$ cat src/rtl/keypad_pkg.sv
// Shared constants, code type and key-code mapping for the 4x4 keypad scanner.
package keypad_pkg;
  localparam int NUM_COLS = 4;
  localparam int NUM_ROWS = 4;
  localparam int CODE_W   = 6;

  typedef logic [CODE_W-1:0] code_t;

  localparam code_t KEY_NONE  = 6'd0;
  localparam code_t KEY_RESET = 6'd1;
  localparam code_t KEY_CLOCK = 6'd2;
  localparam code_t KEY_ENTER = 6'd3;
  localparam code_t KEY_SHIFT = 6'd4;
  localparam code_t KEY_AD    = 6'd8;
  localparam code_t KEY_ID    = 6'd12;

  // Column-major numbering: col*4 + row + 1, so 0 stays free for "no key".
  function automatic code_t code_of(input logic [1:0] col, input logic [1:0] row);
    return {2'b00, col, row} + code_t'(1);
  endfunction
endpackage

$ cat src/rtl/keypad_scanner_if.sv
// Keypad pin and key-code bundle; master is the scanner, slave is the keypad/consumer side.
interface keypad_scanner_if;
  import keypad_pkg::*;

  logic [NUM_ROWS-1:0] row_in;
  logic [NUM_COLS-1:0] col_drive;
  code_t               key_code;
  logic                key_press;

  modport master (input row_in, output col_drive, key_code, key_press);
  modport slave  (output row_in, input col_drive, key_code, key_press);
endinterface

$ cat src/rtl/keypad_debounce.sv
// Frame-level debounce: a candidate must repeat for DEBOUNCE_SCANS frames before it is published.
module keypad_debounce import keypad_pkg::*; #(
  parameter int DEBOUNCE_SCANS = 4
) (
  input  logic  mclk,
  input  logic  rst_n,
  input  logic  frame_done,
  input  code_t frame_cand,
  output code_t key_code,
  output logic  key_press
);
  localparam int              SW         = $clog2(DEBOUNCE_SCANS + 1);
  localparam logic [SW-1:0]   STABLE_MAX = SW'(DEBOUNCE_SCANS);

  code_t         prev_cand;
  logic [SW-1:0] stable_cnt, stable_nx;

  always_comb begin
    stable_nx = SW'(1);
    if (frame_cand == prev_cand)
      stable_nx = (stable_cnt == STABLE_MAX) ? STABLE_MAX : stable_cnt + SW'(1);
  end

  always_ff @(posedge mclk or negedge rst_n) begin
    if (!rst_n) begin
      prev_cand  <= KEY_NONE;
      stable_cnt <= '0;
      key_code   <= KEY_NONE;
      key_press  <= 1'b0;
    end else begin
      key_press <= 1'b0;
      if (frame_done) begin
        prev_cand  <= frame_cand;
        stable_cnt <= stable_nx;
        // Saturation keeps a held key from re-publishing; the code compare blocks repeats.
        if (stable_nx == STABLE_MAX && frame_cand != key_code) begin
          key_code  <= frame_cand;
          key_press <= (frame_cand != KEY_NONE);
        end
      end
    end
  end
endmodule

$ cat src/rtl/keypad_scanner.sv
// 4x4 keypad column scanner: row sync, dwell/column sequencing, per-frame candidate capture.
module keypad_scanner import keypad_pkg::*; #(
  parameter int SCAN_DIV       = 1000,
  parameter int DEBOUNCE_SCANS = 4
) (
  input  logic               mclk,
  input  logic               rst_n,
  keypad_scanner_if.master   kp
);
  localparam int            DW         = $clog2(SCAN_DIV);
  localparam logic [DW-1:0] DWELL_LAST = DW'(SCAN_DIV - 1);

  logic [NUM_ROWS-1:0] row_s1, row_s2;
  logic [DW-1:0]       dwell_cnt;
  logic [1:0]          col_idx;
  code_t               cand, cand_nx, hit_code;
  logic                hit, sample, frame_done;
  code_t               key_code;
  logic                key_press;

  // Sampling at the last dwell cycle gives the column drive time to settle through the sync.
  assign sample     = (dwell_cnt == DWELL_LAST);
  assign frame_done = sample && (col_idx == 2'd3);

  always_comb begin
    hit      = 1'b0;
    hit_code = KEY_NONE;
    for (int r = NUM_ROWS - 1; r >= 0; r--)
      if (!row_s2[r]) begin
        hit      = 1'b1;
        hit_code = code_of(col_idx, 2'(r));
      end
    cand_nx = (cand == KEY_NONE && hit) ? hit_code : cand;
  end

  always_ff @(posedge mclk or negedge rst_n) begin
    if (!rst_n) begin
      row_s1    <= '1;
      row_s2    <= '1;
      dwell_cnt <= '0;
      col_idx   <= '0;
      cand      <= KEY_NONE;
    end else begin
      row_s1 <= kp.row_in;
      row_s2 <= row_s1;
      if (sample) begin
        dwell_cnt <= '0;
        col_idx   <= col_idx + 2'd1;
        cand      <= frame_done ? KEY_NONE : cand_nx;
      end else begin
        dwell_cnt <= dwell_cnt + DW'(1);
      end
    end
  end

  assign kp.col_drive = ~(NUM_COLS'(1) << col_idx);

  keypad_debounce #(.DEBOUNCE_SCANS(DEBOUNCE_SCANS)) u_deb (
    .mclk       (mclk),
    .rst_n      (rst_n),
    .frame_done (frame_done),
    .frame_cand (cand_nx),
    .key_code   (key_code),
    .key_press  (key_press)
  );

  assign kp.key_code  = key_code;
  assign kp.key_press = key_press;
endmodule

$ cat src/flat_wrapper.sv
// flat-port wrapper written by rule: the top's interface ports become plain ports
module keypad_scanner_flat import keypad_pkg::*;
#(
  parameter int SCAN_DIV       = 1000,
  parameter int DEBOUNCE_SCANS = 4
)
  (mclk, rst_n, kp_row_in, kp_col_drive, kp_key_code, kp_key_press);
  keypad_scanner_if kp_i ();
  input  logic mclk;
  input  logic rst_n;
  input wire logic [$bits(kp_i.row_in)-1:0] kp_row_in;
  output wire logic [$bits(kp_i.col_drive)-1:0] kp_col_drive;
  output wire logic [$bits(kp_i.key_code)-1:0] kp_key_code;
  output wire logic [$bits(kp_i.key_press)-1:0] kp_key_press;
  assign kp_i.row_in = kp_row_in;
  assign kp_col_drive = kp_i.col_drive;
  assign kp_key_code = kp_i.key_code;
  assign kp_key_press = kp_i.key_press;
  keypad_scanner #(.SCAN_DIV(SCAN_DIV), .DEBOUNCE_SCANS(DEBOUNCE_SCANS)) u_core (.mclk(mclk), .rst_n(rst_n), .kp(kp_i));
endmodule
$ cat config.mk
export PLATFORM = asap7
export DESIGN_NAME = keypad_scanner_flat
export DESIGN_NICKNAME = d
export VERILOG_FILES = /design/src/rtl/keypad_pkg.sv /design/src/rtl/keypad_scanner_if.sv /design/src/rtl/keypad_debounce.sv /design/src/rtl/keypad_scanner.sv /design/src/flat_wrapper.sv
export SDC_FILE = /design/constraint.sdc
export NUM_CORES = 1
export LEC_CHECK = 0
export ABC_AREA = 1
export BUFFER_PORTS_ARGS = -buffer_cell BUFx2_ASAP7_75t_R
export CORE_UTILIZATION = 45
export CORNER = TC
export CTS_BUF_LIST = BUFx8_ASAP7_75t_R BUFx16f_ASAP7_75t_R
export DETAILED_ROUTE_END_ITERATION = 8
export GPL_ROUTABILITY_DRIVEN = 0
export PLACE_DENSITY_LB_ADDON = 0.25
export SLEW_MARGIN = 10
export SYNTH_ARGS = -nofsm -noshare
export SYNTH_HDL_FRONTEND = slang
export SYNTH_HIERARCHICAL = 1
export SYNTH_MINIMUM_KEEP_SIZE = 0
export SYNTH_SLANG_ARGS = --single-unit
$ cat constraint.sdc
# times in ps, capacitances in fF
create_clock -name mclk -period 640 [get_ports mclk]
set_clock_uncertainty 20 [all_clocks]
set_input_delay 64 -clock mclk [delete_from_list [all_inputs] [get_ports mclk]]
set_output_delay 64 -clock mclk [all_outputs]
set_load 5 [all_outputs]
## Word level (Yosys, flattened, before mapping)

Cells that the tools add are included.

| storage, ports and cells | value |
|---|---|
| bits in registers | 42 |
| word-level logic and storage cells | 45 |

| operators by class | value |
|---|---|
| add/subtract/negate cells | 7 |
| equal/unequal tests | 6 |
| shift-type cells | 1 |
| muxes and demuxes | 15 |
| bitwise logic cells | 1 |
| reductions and logical operators | 6 |

Operators by type and width:

| operator | count |
|---|---|
| $mux 6 | 6 |
| $add 4x1->5 const B | 4 |
| $add 10x1->10 const B | 1 |
| $eq 10x10->1 const B | 1 |
| $mux 10 | 1 |
| $eq 3x3->1 const B | 2 |
| $eq 6x6->1 | 1 |
| $logic_not 6->1 | 1 |
| $mux 1 | 6 |
| $mux 3 | 2 |
| $ne 6x6->1 | 1 |
| $reduce_bool 6->1 | 1 |
| $not 4->4 | 1 |
| $shl 1x2->4 const A | 1 |
| $add 3x1->3 const B | 1 |
| $logic_and 1x1->1 | 3 |
| $add 2x1->2 const B | 1 |
| $eq 2x2->1 const B | 1 |
| $reduce_and 2->1 | 1 |

## Longest topological paths before layout

Gate-level depths: netlist (run 1).

| logic depth | value |
|---|---|
| word-level depth | 12 |
| gate-level depth with buffers | 14 |

## Modules after synthesis

Netlist (run 1), hierarchy kept.

By module, submodules not included:

| module | instances | cells each | area each (um^2) | seq. area each (um^2) |
|---|---|---|---|---|
| keypad_scanner | 1 | 128 | 19.552 | 9.856 |
| keypad_debounce | 1 | 99 | 14.915 | 6.065 |

## Least setup slack after synthesis (run 1)

OpenSTA, ideal clock, no wires.

| timing path | value |
|---|---|
| path kind | register -> register |
| start | register u_core.col_idx[1] |
| end | register u_core.u_deb.key_code[4] |
| setup time | 24.9 ps |
| arrival | 357.2 ps |
| path slack | 237.9 ps |
| cell stages (with the launch flop) | 15 |
| path through | DFFASRHQNx1 INVx1 NAND2x2 NAND2x1 NAND2x1 NAND2x1 AOI21x1 INVx1 XOR2x2 NAND2x1 NOR2x1 AOI21x1 NAND2x2 OAI21x1 OAI21x1 |

| between the ends | value |
|---|---|
| cells in the longest elaborated chain, start to end | 11 |
| elaborated cells between the ends (all ways) | 17 |
| those cells by class | add/sub: 4; eq/ne: 4; mux: 6; reduce/logical: 3 |

RTL lines:

| element | RTL line | source |
|---|---|---|
| start, declared | keypad_scanner.sv:15 | `logic [1:0] col_idx;` |
| start signal, assigned | keypad_scanner.sv:48 | `col_idx <= col_idx + 2'd1;` |
| $add 4x1->5 | keypad_pkg.sv:19 | `return {2'b00, col, row} + code_t'(1);` |
| $mux 6 (3 in a row) | keypad_scanner.sv:29 | `if (!row_s2[r]) begin` |
| $mux 6 * | keypad_scanner.sv:29 |  |
| $mux 6 * | keypad_scanner.sv:33 | `cand_nx = (cand == KEY_NONE && hit) ? hit_code : cand;` |
| named net u_core.cand_nx[3] | keypad_scanner.sv:16 | `code_t cand, cand_nx, hit_code;` |
| $eq 6x6->1 | keypad_debounce.sv:20 | `if (frame_cand == prev_cand)` |
| $mux 3 | keypad_debounce.sv:20 |  |
| $eq 3x3->1 | keypad_debounce.sv:36 | `if (stable_nx == STABLE_MAX && frame_cand != key_code) begin` |
| $logic_and 1x1->1 * | keypad_debounce.sv:36 |  |
| $reduce_and 2->1 (no source line) * | - |  |
| end signal, assigned | keypad_debounce.sv:37 | `key_code <= frame_cand;` |
| end, declared | keypad_debounce.sv:9 | `output code_t key_code,` |

Mark *: on every way through the listed nets, which the timed path passes. The rest lies on a longest branch.
A chain may end at the register's enable or synchronous reset.

## Final worst setup path (run 1)

| timing path | value |
|---|---|
| start | register u_core.col_idx[1] |
| end | register u_core.u_deb.key_code[3] |

| between the ends | value |
|---|---|
| cells in the longest elaborated chain, start to end | 11 |
| elaborated cells between the ends (all ways) | 17 |
| those cells by class | add/sub: 4; eq/ne: 4; mux: 6; reduce/logical: 3 |

RTL lines:

| element | RTL line |
|---|---|
| $add 4x1->5 | keypad_pkg.sv:19 |
| $mux 6 (3 in a row) | keypad_scanner.sv:29 |
| $mux 6 * | keypad_scanner.sv:29 |
| $mux 6 * | keypad_scanner.sv:33 |
| named net u_core.cand_nx[3] | keypad_scanner.sv:16 |
| $eq 6x6->1 | keypad_debounce.sv:20 |
| $mux 3 | keypad_debounce.sv:20 |
| $eq 3x3->1 | keypad_debounce.sv:36 |
| $logic_and 1x1->1 | keypad_debounce.sv:36 |
| $reduce_and 2->1 (no source line) | - |

Marked as above.

==> results of run 1 <==
worst paths after layout:
path | startpoint | end | slack, ps
min in group asynchronous | rst_n | u_core/u_deb/key_code[2]$_DFFE_PN0P_ | 31
worst max register to register | u_core/col_idx[1]$_DFFE_PN0P_ | u_core/u_deb/key_code[3]$_DFFE_PN0P_ | 239
worst min register to register | u_core/row_s1[2]$_DFF_PN1_ | u_core/row_s2[2]$_DFF_PN1_ | 26
worst min-delay path | kp_row_in[1] | u_core/row_s1[1]$_DFF_PN1_ | 13
worst max-delay path | u_core/col_idx[1]$_DFFE_PN0P_ | u_core/u_deb/key_code[3]$_DFFE_PN0P_ | 239
max in group asynchronous | rst_n | u_core/row_s2[3]$_DFF_PN1_ | 482
power by group through the flow:
stage	clock, W	sequential [W]	combinational (W)
6_report	0.0000597	0.0000485	0.00000925
5_1_grt	0.0000628	0.0000484	0.00000989
4_1_cts	0.0000606	0.0000485	0.00000925
3_5_place_dp	0	0.0000497	0.00000884
3_3_place_gp	0	0.0000497	0.00000878
2_1_floorplan	0	0.0000496	0.00000637
registers in the layout, summed over array words and instances, names as in the netlist, 2 cells and up:
| signal | cells |
|---|---|
| u_core/cand | 6 |
| u_core/col_idx | 2 |
| u_core/dwell_cnt | 10 |
| u_core/row_s1 | 4 |
| u_core/row_s2 | 4 |
| u_core/u_deb/key_code | 6 |
| u_core/u_deb/prev_cand | 6 |
| u_core/u_deb/stable_cnt | 3 |
layout by cell type (no fill, tap or decap), types with 3 or more instances in the layout:
cell type	instances
AO21x1	10
AOI21x1	11
BUFx2	20
BUFx8	6
DFFASRHQNx1	42
INVx1	38
INVx2	4
NAND2x1	18
NAND2x2	6
NOR2x1	22
NOR2x2	7
OAI21x1	25
OR3x1	3
TIEHIx1	42
XNOR2x2	4
XOR2x2	15
through the flow:
step / cell area (um2) / std cells / utilization / hold WS (ps) / setup WS (ps)
2_1_floorplan: 36.2 / 267 / - / 17.3 / 238
3_3_place_gp: 39.0 / 344 / 0.519 / 26.6 / 243
3_5_place_dp: 39.0 / 344 / 0.519 / 26.9 / 237
4_1_cts: 40.5 / 356 / 0.539 / 12.4 / 239
5_1_grt: 40.5 / 356 / 0.539 / 11.4 / 226
6_report: 40.5 / 356 / 0.539 / 12.6 / 239
metal layers:
layer,wire (um),vias to the layer above
M1,-,781
M2,194,1075
M3,247,56
M4,29,9
M5,8,0
M6,0,0
M7,0,-
final cells by class:
| type | instances | share of cell area |
|---|---|---|
| multi-input cells | 137 | 0.399 |
| flip-flops and latches | 42 | 0.393 |
| inverters | 43 | 0.0504 |
| well taps | 64 | 0.0461 |
| tie cells | 42 | 0.0454 |
| repair buffers | 20 | 0.0360 |
| clock buffers | 6 | 0.0259 |
| clock inverters | 2 | 0.00360 |
cell families (layout without fill, tap and decap cells):
| group | Yosys count | count (layout) | share of synthesized area |
|---|---|---|---|
| simple gates | 70 | 70 | 0.225 |
| compound gates | 47 | 47 | 0.151 |
| buf+inv | 46 | 71 | 0.0668 |
| flops | 42 | 42 | 0.462 |
| xor+xnor | 20 | 20 | 0.0935 |
| other cells | 2 | 42 | 0.00254 |
==> results, run 1 <==
- The max-cap violation count is 0.
- The total congestion overflow after global routing is 0.
- The count of pins over their slew limit is 0.
- The mapped netlist covers 34.5 um2.
- The layer with the highest usage after global routing is M2.
- Gates resized during post-CTS repair numbered 0.
- The number of antenna diodes in the final layout is 0.
- STA classifies the critical path endpoint as a flip-flop.
- Of all flip-flops after synthesis, the portion carrying an async set or reset was 1.00.
- The M3 track demand over resource in global routing is 0.114.
- The worst hold path stage count is 2.
- Walking the worst path, the cells encountered are INVx1 -> NAND2x2 -> NAND2x1 -> NAND2x1 -> NAND2x1 -> AOI21x1 -> INVx1 -> XOR2x2 -> NAND2x1 -> NOR2x1 -> AOI21x1 -> NAND2x2 -> OAI21x1 -> OAI21x1.
- Along the worst path, the maximum fanout reaches 6.
- The count of buffers from port buffering is 16.
- In the final layout, the share of cells above drive strength 1 is 0.257.
- The count of filler cells inserted in the layout is 422.
- The internal power is ~0.000084 W.
- The share of total power dissipated in the clock network is 0.509.
- Measured against its own limit, the worst slew margin works out to 0.384.
- The final-stage net count is 297.
- The number of buffers inserted for hold repair after clock tree synthesis is 4.
- The estimated wirelength of the detail-placed design is 365 um.
- The first detailed-routing pass ran for 2 iterations.
- The run finished with clean final reports.
- Broken down by cell family, the worst path's largest delay share belongs to simple AND/OR/NAND/NOR gates.
- The Yosys warning count is 34.
- Among all flip-flop cells after synthesis, the most frequent one is DFFASRHQNx1.
- The leakage power total is a little over 30 nW.
- The area taken by multi-input logic gates is 16.2 um2.
- The CTS clock-pin slew for the worst setup and hold paths is 17 ps.
- The proportion of power drawn by combinational gates is 0.079.
- By area the synthesized netlist is led by DFFASRHQNx1 46%, OAI21x1 8.5%, XOR2x2 7.0%, NOR2x1 5.6%, INVx1 4.8%.
- The post-CTS setup-driven buffer insertion count is 0.
- The share of total power in sequential cells is 0.413.
- The share of synthesized area in the top cell type comes to 0.462.
- The post-synthesis area per instance is between 0.15 and 0.2 um2.
- The TritonCTS clock tree is done.
- The number of synthesized register bits is 42.
- The number of DRC violations after detailed routing is 0.
- The longest clock path from root to sink contains 2 buffers.
- The cell accounting for the most synthesized area is DFFASRHQNx1.
- The clock tree root buffer cell is BUFx8.
- The worst supply voltage drop on vdd is between 1 and 1.5 mV.
- Counting stages on the worst path, the most repeated cell is NAND2x1.
- After floorplanning, the core was divided into 32 placement rows.
- The via density per instance is around 5.4.
- The number of setup violations in the final report is 0.
- The final clock period utilization by the worst path is 0.627.
- Synthesis instantiated 30 different standard cells from the library.
- The via count of the first global-routing pass is roughly 1,800.
- After the first detailed-routing iteration, the DRC count stood at 24.
- Counting the buffers created by CTS gives 5.
- The cell with the most instances after synthesis is DFFASRHQNx1.
- Compared with the post-synthesis result, the final layout area differs by 17.4%.
- The insertion delay to the later sink of the worst-skew pair is 48 ps.
- The tree built by TritonCTS fans out to between 40 and 50 sinks.
- For this design the top-level I/O count stands at 17.
- The first global-routing pass estimated 837 um of wire.
- Across every metal layer, demand over resource in global routing totals 0.0572.
- In the global route stage, M4 resource usage came out at 0.0226.
- The critical path contains buffers and inverters numbering 2 combined.
- The worst setup path is of the flip-flop to flip-flop kind.
- At the pin with the least slew margin, the transition time is 197 ps.
- In this run the horizontal extent of the chip is approximately 11 um.
- The core region is about 75 um2.
- The net switching share of the total power is 0.286.
- The number of instances in the synthesized netlist is 227.
- The nature of the critical path startpoint is a flip-flop.
- Adding up every negative setup slack in the final design gives 0 ps.
- The routed design has 480 um of wire.
- The required time reported for the critical path endpoint is between 600 and 700 ps.
- The post-layout minimum cycle time is approximately 400 ps.
- The sequential share of the synthesized area is 0.462.
- The via total after detailed routing is a little under 2,000.
- Static timing analysis puts the maximum clock frequency at between 2000 and 2500 MHz.
- The floorplan step set the die height to roughly 11 um.
- STA puts the critical path data arrival time at just over 400 ps.
- The worst min-delay path class is input pin to flip-flop.
- The floorplan step defined a die boundary enclosing about 120 um2.
- The count of nets left with antenna violations once routing finished came out at 0.
- The critical path runs through a total of 14 cells.
- The cell area power density is 2900 nW/um2.
- Total power for the finished layout comes to ~0.00012 W.
- Summed over all nets, the switching power comes to ~0.000034 W.
- After detailed routing, the average wire length per cell comes to ~1.3 um.
- The delay of the slowest cell on the worst path is between 80 and 90 ps.
- The commonest cells after synthesis are 42 x DFFASRHQNx1, 38 x INVx1, 25 x OAI21x1.
- Setup repair after global routing left no endpoint under its margin.
- The initial utilization of the core area, before any placement, comes to 0.459.
- CTS built an H-tree with a depth of 2.
- The path depth of the worst reg2reg path is 14.
- For this run, global-route usage on M2 was measured as 0.128.
- The largest individual stage delay along the critical path comes from the cell DFFASRHQNx1.
- The area taken by flip-flops and latches is approximately 16 um2.
- The number of hold violations in the final report is 0.
- The largest net degree at the start of global routing is 43.
Note: power is estimated with default switching activity, not from simulation.
==> run 2, diff against run 1 <==
Settings changed: ABC_AREA 1 to 0.
Clock period 640 ps to 320 ps, I/O delays scaled along.
==> run 2 against run 1 <==
The flow now finishes with violations (negative hold slack, negative setup slack). Total power up 100%. Fmax increased by 5.5%. Worst hold slack worse by 14 ps. Sequential share of layout area fell by 1.2 points. Count of clock-buffer cells in the layout stayed put.
==> results, run 2 <==
- Outcome: complete, but fails checks (was completed).
- The checks that failed: negative hold slack, negative setup slack.
- Commonest cells after routing, fill and taps aside: 42 x DFFASRHQNx1, 42 x TIEHIx1, 38 x BUFx3, 28 x BUFx2 (was 42 x DFFASRHQNx1, 42 x TIEHIx1, 38 x INVx1, 25 x OAI21x1, 22 x NOR2x1).
- The final clock period utilization by the worst path was 1.19 (was 0.627).
- The count of pins over their slew limit is 0 (unchanged).
- Cells traversed along the worst timing path: NOR3x1 -> AND4x1 -> AO21x2 -> XNOR2x2 -> OR5x1 -> NOR2x1 -> OR5x1 -> AO21x2 (was INVx1 -> NAND2x2 -> NAND2x1 -> NAND2x1 -> NAND2x1 -> AOI21x1 -> INVx1 -> XOR2x2 -> NAND2x1 -> NOR2x1 -> AOI21x1 -> NAND2x2 -> OAI21x1 -> OAI21x1).
- The number of instances in the synthesized netlist is 211 (was 227).
- The final hold slack is -1.71 ps (was 12.6 ps).
- The cell accounting for the most synthesized area is DFFASRHQNx1 (unchanged).
- The worst slack at placement came to -64.9 ps (was 237 ps).
- The post-synthesis area per instance is 0.149 um2 (was 0.152 um2).
- The count of buffering cells on the critical path with inverters included was 0 (was 2).
- The clock share of power is 0.493 (was 0.509).
- The CTS clock-pin slew for the worst setup and hold paths is 15 ps (was 17 ps).
- The category of the most critical setup path was flip-flop to flip-flop (unchanged).
- Setup repair after global routing missed its margin: true (was false).
- The insertion delay to the later sink of the worst-skew pair was 48 ps (about the same).
- The Yosys warning count is 34 (unchanged).
- The flip-flop count of the largest register after layout is 10 (unchanged).
- The detail-routed net length per standard cell is 1.43 um (was 1.35 um).
- The fraction of post-synthesis cell area in the top cell type by area is 0.505 (was 0.462).
- The most flop-heavy register is u_core/dwell_cnt (unchanged).
- The number of DRC violations after detailed routing is 0 (unchanged).
- The reg2reg setup slack is -60 ps (was 239 ps).
- The critical path's top delay family is simple AND/OR/NAND/NOR gates (unchanged).
- The sum of routed wire length over all layers came to 546 um (was 480 um).
- The critical path endpoint category is a flip-flop (unchanged).
- The cell with the biggest individual delay on the critical path is DFFASRHQNx1 (unchanged).
- The number of ports placed on the die boundary is 17 (unchanged).
- The x dimension of the die is 10.4 um (was 10.8 um).
- The overall die area is 108 um2 (was 116 um2).
- The starting density of the core is 0.468 (was 0.459).
- The required time reported for the critical path endpoint came to 331 ps (was 650 ps).
- The total track usage came to 0.0669 (was 0.0572).
- The count of clock tree sinks is 42 (unchanged).
- The estimated wirelength of the detail-placed design is 406 um (was 365 um).
- The final-stage net count is 326 (was 297).
- The mapped cell area is 31.5 um2 (was 34.5 um2).
- The headroom to the max-slew limit came to 0.398 (was 0.384).
- The internal power came to 0.000170 W (was 0.0000839 W).
- The largest net degree at the start of global routing came to 43 (unchanged).
- The number of core rows was 30 (was 32).
- The sequential share of the synthesized area is 0.505 (was 0.462).
- The data arrival at the endpoint of the critical path was 391 ps (was 411 ps).
- The post-layout worst setup margin was -60.2 ps (was 239 ps).
- The worst supply voltage drop on vdd is 2.12 mV (was 1.24 mV).
- The number of buffers added by the clock tree synthesis step was 5 (unchanged).
- The count of inserted antenna diode cells is 0 (unchanged).
- The count of cell types in the netlist is 30 (unchanged).
- The cell with the most instances after synthesis is DFFASRHQNx1 (unchanged).
- The total congestion overflow after global routing is 0 (unchanged).
- The number of setup violations in the final report is 10 (was 0).
- The proportion of layout cells with a drive suffix above 1 is 0.396 (was 0.257).
- The net switching share of the total power is 0.276 (was 0.286).
- The critical register-to-register path startpoint was u_core/row_s2[1]$_DFF_PN1_ (was u_core/col_idx[1]$_DFFE_PN0P_).
- The via total after detailed routing is 2,160 (was 1,921).
- The leakage power total was 36.9 nW (was 30.3 nW).
- The most common flop cell mapped by yosys is DFFASRHQNx1 (unchanged).
- The cell area power density was 5630 nW/um2 (was 2900 nW/um2).
- The path depth of the worst reg2reg path was 8 (was 14).
- The number of synthesized register bits came to 42 (unchanged).
- The proportion of power drawn by combinational gates is 0.093 (was 0.079).
- The H-tree depth is 2 (unchanged).
- Area contributors post-synth: DFFASRHQNx1 51%, NAND2x1 6.7%, AND3x1 4.4%, XOR2x2 3.6%, INVx1 3.2% (was DFFASRHQNx1 46%, OAI21x1 8.5%, XOR2x2 7.0%, NOR2x1 5.6%, INVx1 4.8%).
- The count of buffers from port buffering is 16 (unchanged).
- The first-pass GRT wire length is 929 um (was 837 um).
- The clock tree root buffer cell is BUFx8 (unchanged).
- The via count of the first global-routing pass is 2,126 (was 1,847).
- The share of total power in sequential cells came to 0.414 (was 0.413).
- The switching power was 0.0000649 W (was 0.0000336 W).
- The endpoint of the most critical register-to-register path is u_core/u_deb/key_code[0]$_DFFE_PN0P_ (was u_core/u_deb/key_code[3]$_DFFE_PN0P_).
- The antenna violation net count after detailed routing was 0 (unchanged).
- The slew of the pin with the lowest slew margin is 193 ps (was 197 ps).
- The number of detailed-route iterations in the first pass is 4 (was 2).
- The worst min-delay path class is input pin to async pin (was input pin to flip-flop).
- The via density per instance is 5.67 (was 5.40).
- The achievable frequency came to 2630 MHz (was 2490 MHz).
- The fraction of registers with async set or reset after synthesis is 1.00 (unchanged).
- The total power is 0.000235 W (was 0.000117 W).
- The maximum buffer depth of the clock tree was 2 (unchanged).
- The TritonCTS clock tree is done (unchanged).
- Commonest cells post-synth: 42 x DFFASRHQNx1, 24 x NAND2x1, 23 x INVx1 (was 42 x DFFASRHQNx1, 38 x INVx1, 25 x OAI21x1).
- The starting DRC count in detailed routing was 41 (was 24).
- The highest net fanout along the worst path is 6 (unchanged).
- The max-cap violation count was 0 (unchanged).
- The delay of the slowest cell on the worst path is 79 ps (was 84 ps).
- The core area is 67.4 um2 (was 75.1 um2).
- The number of hold violations in the final report is 3 (was 0).
- The die height is 10.4 um (was 10.8 um).
- The nature of the critical path startpoint is a flip-flop (unchanged).
- The post-layout minimum cycle time is 380 ps (was 401 ps).
- The area overhead of the layout relative to synthesis is 32.6% (was 17.4%).
-- run 2: how the worst max path moves through the flow --
stage | from | endpoint | slack, ps | cells after the start
final | u_core/row_s2[1]$_DFF_PN1_ | u_core/u_deb/key_code[0]$_DFFE_PN0P_ | -60 | 8
after global routing | u_core/row_s2[1]$_DFF_PN1_ | u_core/u_deb/key_code[0]$_DFFE_PN0P_ | -67 | 8
after CTS | u_core/cand[2]$_DFFE_PN0P_ | u_core/u_deb/key_code[0]$_DFFE_PN0P_ | -60 | 10
after detailed placement | u_core/row_s2[2]$_DFF_PN1_ | u_core/u_deb/key_code[0]$_DFFE_PN0P_ | -65 | 8
after global placement | u_core/row_s2[2]$_DFF_PN1_ | u_core/u_deb/key_code[0]$_DFFE_PN0P_ | -59 | 8
after floorplan | u_core/row_s2[2]$_DFF_PN1_ | u_core/u_deb/key_code[2]$_DFFE_PN0P_ | -55 | 9
-- run 2: layout make-up --
| cell class | instances | area [um2] |
|---|---|---|
| fillers | 358 | 25.6 |
| flip-flops and latches | 42 | 15.9 |
| multi-input cells | 137 | 14.4 |
| repair buffers | 68 | 5.66 |
| tie cells | 42 | 1.84 |
| well taps | 60 | 1.75 |
| inverters | 24 | 1.08 |
| clock buffers | 6 | 1.05 |
| clock inverters | 2 | 0.102 |
-- run 2: logic make-up (layout without fill, tap and decap cells) --
kind of cell / Yosys count / in the layout / share of synthesized area
and+or+nand+nor: 95 / 95 / 0.281
DFF: 42 / 42 / 0.505
AOI/OAI and AO/OA: 31 / 31 / 0.105
buffers and inverters: 30 / 100 / 0.0509
xor gates and xnor gates: 11 / 11 / 0.0560
other: 2 / 42 / 0.00278
-- run 2: stage by stage --
step	TNS, ps	hold WS (ps)	std cells	utilization	cell area (um2)
2_1_floorplan	-388	-14.7	251	-	33.5
3_3_place_gp	-452	17.4	356	0.580	39.1
3_5_place_dp	-501	17.5	356	0.580	39.1
4_1_cts	-436	1.64	379	0.618	41.6
5_1_grt	-555	4.34	381	0.621	41.8
6_report	-469	-1.71	381	0.621	41.8
-- run 2: metal layers --
| metal | GRT usage | routed length (um) | share of wire |
|---|---|---|---|
| M2 | 0.127 | 202 | 0.37 |
| M3 | 0.154 | 298 | 0.55 |
| M4 | 0.0238 | 35 | 0.064 |
| M5 | 0.0174 | 9 | 0.016 |
| M6 | 0 | 0 | 0 |
| M7 | 0 | 0 | 0 |
-- run 2: timing repair --
action,CTS,global route
cloned,0,0
pin swaps,8,17
hold endpoints to repair,4,0
resized for setup,6,2
setup buffers,3,2
hold buffers,12,0
endpoints found under the setup margin,10,10
-- run 2: power groups by stage --
stage,sequential [W],clock (W),combinational [W]
floorplan,0.0000998,0,0.0000109
global placement,0.0000998,0,0.0000176
detailed placement,0.0000998,0,0.0000177
CTS,0.0000975,0.000117,0.0000211
global route,0.0000975,0.000122,0.0000230
finish,0.0000975,0.000116,0.0000218
==> run 3, diff against run 2 <==
Settings changed: ABC_AREA 0 to 1.
==> run 3 against run 2 <==
The flow still finishes with violations (negative hold slack, negative setup slack). Via count down 1.7%. Global-route usage fell by 0.63 points. Utilization decreased by 3.2 points. Clock power barely moved. Count of clock-buffer cells in the layout did not move. Worst hold slack improved by 1.1 ps. Final area is 5.7% higher. Sequential power shrank 0.7%. Total power increased by 0.54%. Register-to-register slack better by 16 ps. Critical path type unchanged.
==> results, run 3 (synthesized netlist as in run 1, its figures left out) <==
- Outcome: complete, but fails checks (unchanged).
- The leakage power total is 37.5 nW (was 36.9 nW).
- The cell area power density is 5350 nW/um2 (was 5630 nW/um2).
- The post-layout worst setup margin came to -44.6 ps (was -60.2 ps).
- The overall die area is 116 um2 (was 108 um2).
- The insertion delay to the later sink of the worst-skew pair came to 48 ps (about the same).
- The headroom to the max-slew limit is 0.374 (was 0.398).
- The via total after detailed routing is 2,124 (was 2,160).
- The delay of the slowest cell on the worst path is 61 ps (was 79 ps).
- Violations in the final reports: negative hold slack, negative setup slack (unchanged).
- The CTS clock-pin slew for the worst setup and hold paths is 16 ps (was 15 ps).
- The first-pass GRT wire length came to 889 um (was 929 um).
- The detailed-routing wirelength on M2 came to 206 um (was 202 um).
- The achievable frequency is 2740 MHz (was 2630 MHz).
- The count of clock tree sinks is 42 (unchanged).
- The total congestion overflow after global routing is 0 (unchanged).
- The endpoint of the most critical register-to-register path is u_core/u_deb/key_code[4]$_DFFE_PN0P_ (was u_core/u_deb/key_code[0]$_DFFE_PN0P_).
- The cell with the biggest individual delay on the critical path was DFFASRHQNx1 (unchanged).
- The via count of the first global-routing pass is 2,057 (was 2,126).
- The count of pins over their slew limit is 0 (unchanged).
- Commonest cells after routing, fill and taps aside: 42 x DFFASRHQNx1, 42 x TIEHIx1, 35 x INVx1, 35 x BUFx3, 28 x BUFx2 (was 42 x DFFASRHQNx1, 42 x TIEHIx1, 38 x BUFx3, 28 x BUFx2).
- The most flop-heavy register is u_core/dwell_cnt (unchanged).
- The final standard cell utilization of the core is 0.588 (was 0.621).
- Setup repair after global routing missed its margin: true (unchanged).
- The final hold slack is -0.655 ps (was -1.71 ps).
- The most prevalent standard cell on the critical path is NAND2x1.
- The final clock period utilization by the worst path is 1.14 (was 1.19).
- The critical path endpoint category was a flip-flop (unchanged).
- The detailed-routed wire length on M3 came to 275 um (was 298 um).
- The total track usage is 0.0605 (was 0.0669).
- Cells traversed along the worst timing path: NOR2x1 -> NAND2x1 -> NOR2x1 -> NAND2x1 -> NAND2x1 -> AOI21x1 -> INVx2 -> XOR2x2 -> NAND2x1 -> NOR2x1 -> AOI21x1 -> NAND2x2 -> OAI21x1 -> OAI21x1 (was NOR3x1 -> AND4x1 -> AO21x2 -> XNOR2x2 -> OR5x1 -> NOR2x1 -> OR5x1 -> AO21x2).
- The worst slack at placement is -48.1 ps (was -64.9 ps).
- The highest net fanout along the worst path is 6 (unchanged).
- The final-stage net count is 340 (was 326).
- The area overhead of the layout relative to synthesis was 28.2% (was 32.6%).
- The number of detailed-route iterations in the first pass is 2 (was 4).
- The estimated wirelength of the detail-placed design is 388 um (was 406 um).
- The x dimension of the die came to 10.8 um (was 10.4 um).
- The required time reported for the critical path endpoint came to 329 ps (was 331 ps).
- The path depth of the worst reg2reg path was 14 (was 8).
- The count of buffering cells on the critical path with inverters included was 1 (was 0).
- The via density per instance is 5.32 (was 5.67).
- The post-layout minimum cycle time was 365 ps (was 380 ps).
- The count of inserted antenna diode cells is 0 (unchanged).
- The routed length on M4 is 29 um (was 35 um).
- The summed negative setup slack over all endpoints is -345 ps (was -469 ps).
- The data arrival at the endpoint of the critical path came to 374 ps (was 391 ps).
- The die height is 10.8 um (was 10.4 um).
- The antenna violation net count after detailed routing came to 0 (unchanged).
- The maximum buffer depth of the clock tree came to 2 (unchanged).
- The flip-flop count of the largest register after layout is 10 (unchanged).
- The starting density of the core is 0.459 (was 0.468).
- The sum of routed wire length over all layers is 517 um (was 546 um).
- The slew of the pin with the lowest slew margin is 200 ps (was 193 ps).
- The detail-routed net length per standard cell is 1.30 um (was 1.43 um).
- The worst min-delay path class is input pin to async pin (unchanged).
- The critical register-to-register path startpoint is u_core/row_s2[2]$_DFF_PN1_ (was u_core/row_s2[1]$_DFF_PN1_).
- The number of hold violations in the final report is 2 (was 3).
- The largest net degree at the start of global routing is 43 (unchanged).
- The reg2reg setup slack is -45 ps (was -60 ps).
- The core area is 75.1 um2 (was 67.4 um2).
- The critical path's top delay family was simple AND/OR/NAND/NOR gates (unchanged).
- The TritonCTS clock tree is done (unchanged).
- The number of DRC violations after detailed routing is 0 (unchanged).
- The max-cap violation count was 0 (unchanged).
- The number of ports placed on the die boundary is 17 (unchanged).
- The starting DRC count in detailed routing was 28 (was 41).
- The H-tree depth is 2 (unchanged).
- The number of setup violations in the final report is 9 (was 10).
- The number of buffers added by the clock tree synthesis step is 5 (unchanged).
- The count of buffers from port buffering is 16 (unchanged).
- The number of core rows is 32 (was 30).
- The category of the most critical setup path is flip-flop to flip-flop (unchanged).
- The proportion of layout cells with a drive suffix above 1 is 0.364 (was 0.396).
- The worst supply voltage drop on vdd came to 2.27 mV (was 2.12 mV).
- The nature of the critical path startpoint is a flip-flop (unchanged).
- The clock tree root buffer cell was BUFx8 (unchanged).
-- run 3: changes by cell type in the layout (fill, tap and decap cells not counted), moves of 5 or more --
cell     previous run  this run
INVx2               3         8
OR2x2               9         0
NOR2x2              0         7
AND2x2              8         2
OAI21x1             3        25
NOR2x1             11        22
INVx1              23        35
XOR2x2              7        15
AOI21x1             3        11
AND3x1             15         1
NAND2x1            23        17
NAND2x2             1         7
OR4x1               6         0
AO21x2              8         0
-- run 3: metrics by stage --
stage / power, W / cell area [um2] / instances
5_1_grt: 0.000244 / 44.2 / 399
3_5_place_dp: 0.000120 / 41.6 / 374
6_report: 0.000237 / 44.2 / 399
2_1_floorplan: 0.000112 / 36.2 / 267
4_1_cts: 0.000238 / 44.0 / 397
3_3_place_gp: 0.000119 / 41.6 / 374
-- run 3: routing by layer --
metal | part of all wire | track usage | vias up
M1 | - | - | 867
M2 | 0.40 | 0.131 | 1195
M3 | 0.53 | 0.128 | 55
M4 | 0.056 | 0.0219 | 7
M5 | 0.0097 | 0.0138 | 0
M6 | 0 | 0 | 0
M7 | 0 | 0 | -
-- run 3: area by class of cell --
| cell class | count | area [um2] |
|---|---|---|
| inverter | 43 | 2.10 |
| fill | 397 | 30.9 |
| multi-input combinational | 137 | 16.2 |
| tie | 42 | 1.84 |
| sequential | 42 | 15.9 |
| tap | 64 | 1.87 |
| timing repair buffer | 63 | 5.10 |
| clock inverter | 2 | 0.102 |
| clock buffer | 6 | 1.05 |
-- run 3: worst reg2reg max path: stages (launching register included) --
cell and delay (ps):
DFFASRHQNx1 61, NOR2x1 17, NAND2x1 25, NOR2x1 22, NAND2x1 16, NAND2x1 12
AOI21x1 17, INVx2 15, XOR2x2 37, NAND2x1 10, NOR2x1 11, AOI21x1 22
NAND2x2 33, OAI21x1 18, OAI21x1 10
-- run 3: how the worst max path moves through the flow --
stage | from | to | depth (start not counted)
CTS | u_core/row_s2[2]$_DFF_PN1_ | u_core/u_deb/key_code[4]$_DFFE_PN0P_ | 14
detailed placement | u_core/row_s2[2]$_DFF_PN1_ | u_core/u_deb/key_code[0]$_DFFE_PN0P_ | 14
global placement | u_core/col_idx[0]$_DFFE_PN0P_ | u_core/u_deb/key_code[1]$_DFFE_PN0P_ | 13
global route | u_core/row_s2[2]$_DFF_PN1_ | u_core/u_deb/key_code[4]$_DFFE_PN0P_ | 14
floorplan | u_core/col_idx[0]$_DFFE_PN0P_ | u_core/u_deb/key_code[4]$_DFFE_PN0P_ | 14
finish | u_core/row_s2[2]$_DFF_PN1_ | u_core/u_deb/key_code[4]$_DFFE_PN0P_ | 14
-- run 3: power breakdown --
part           total (W)  switching (W)  internal [W]  leakage [nW]
clock network   0.000117      0.0000515     0.0000650          1.51
registers      0.0000968    0.000000640     0.0000962          6.43
logic          0.0000232      0.0000141    0.00000903          29.6
-- run 3: timing repair --
action / in CTS / in global routing
hold endpoints to repair: 4 / 0
resized for setup: 3 / 0
pin swaps: 1 / 4
setup endpoints to repair: 9 / 10
hold buffers: 12 / 0
setup buffers: 3 / 2
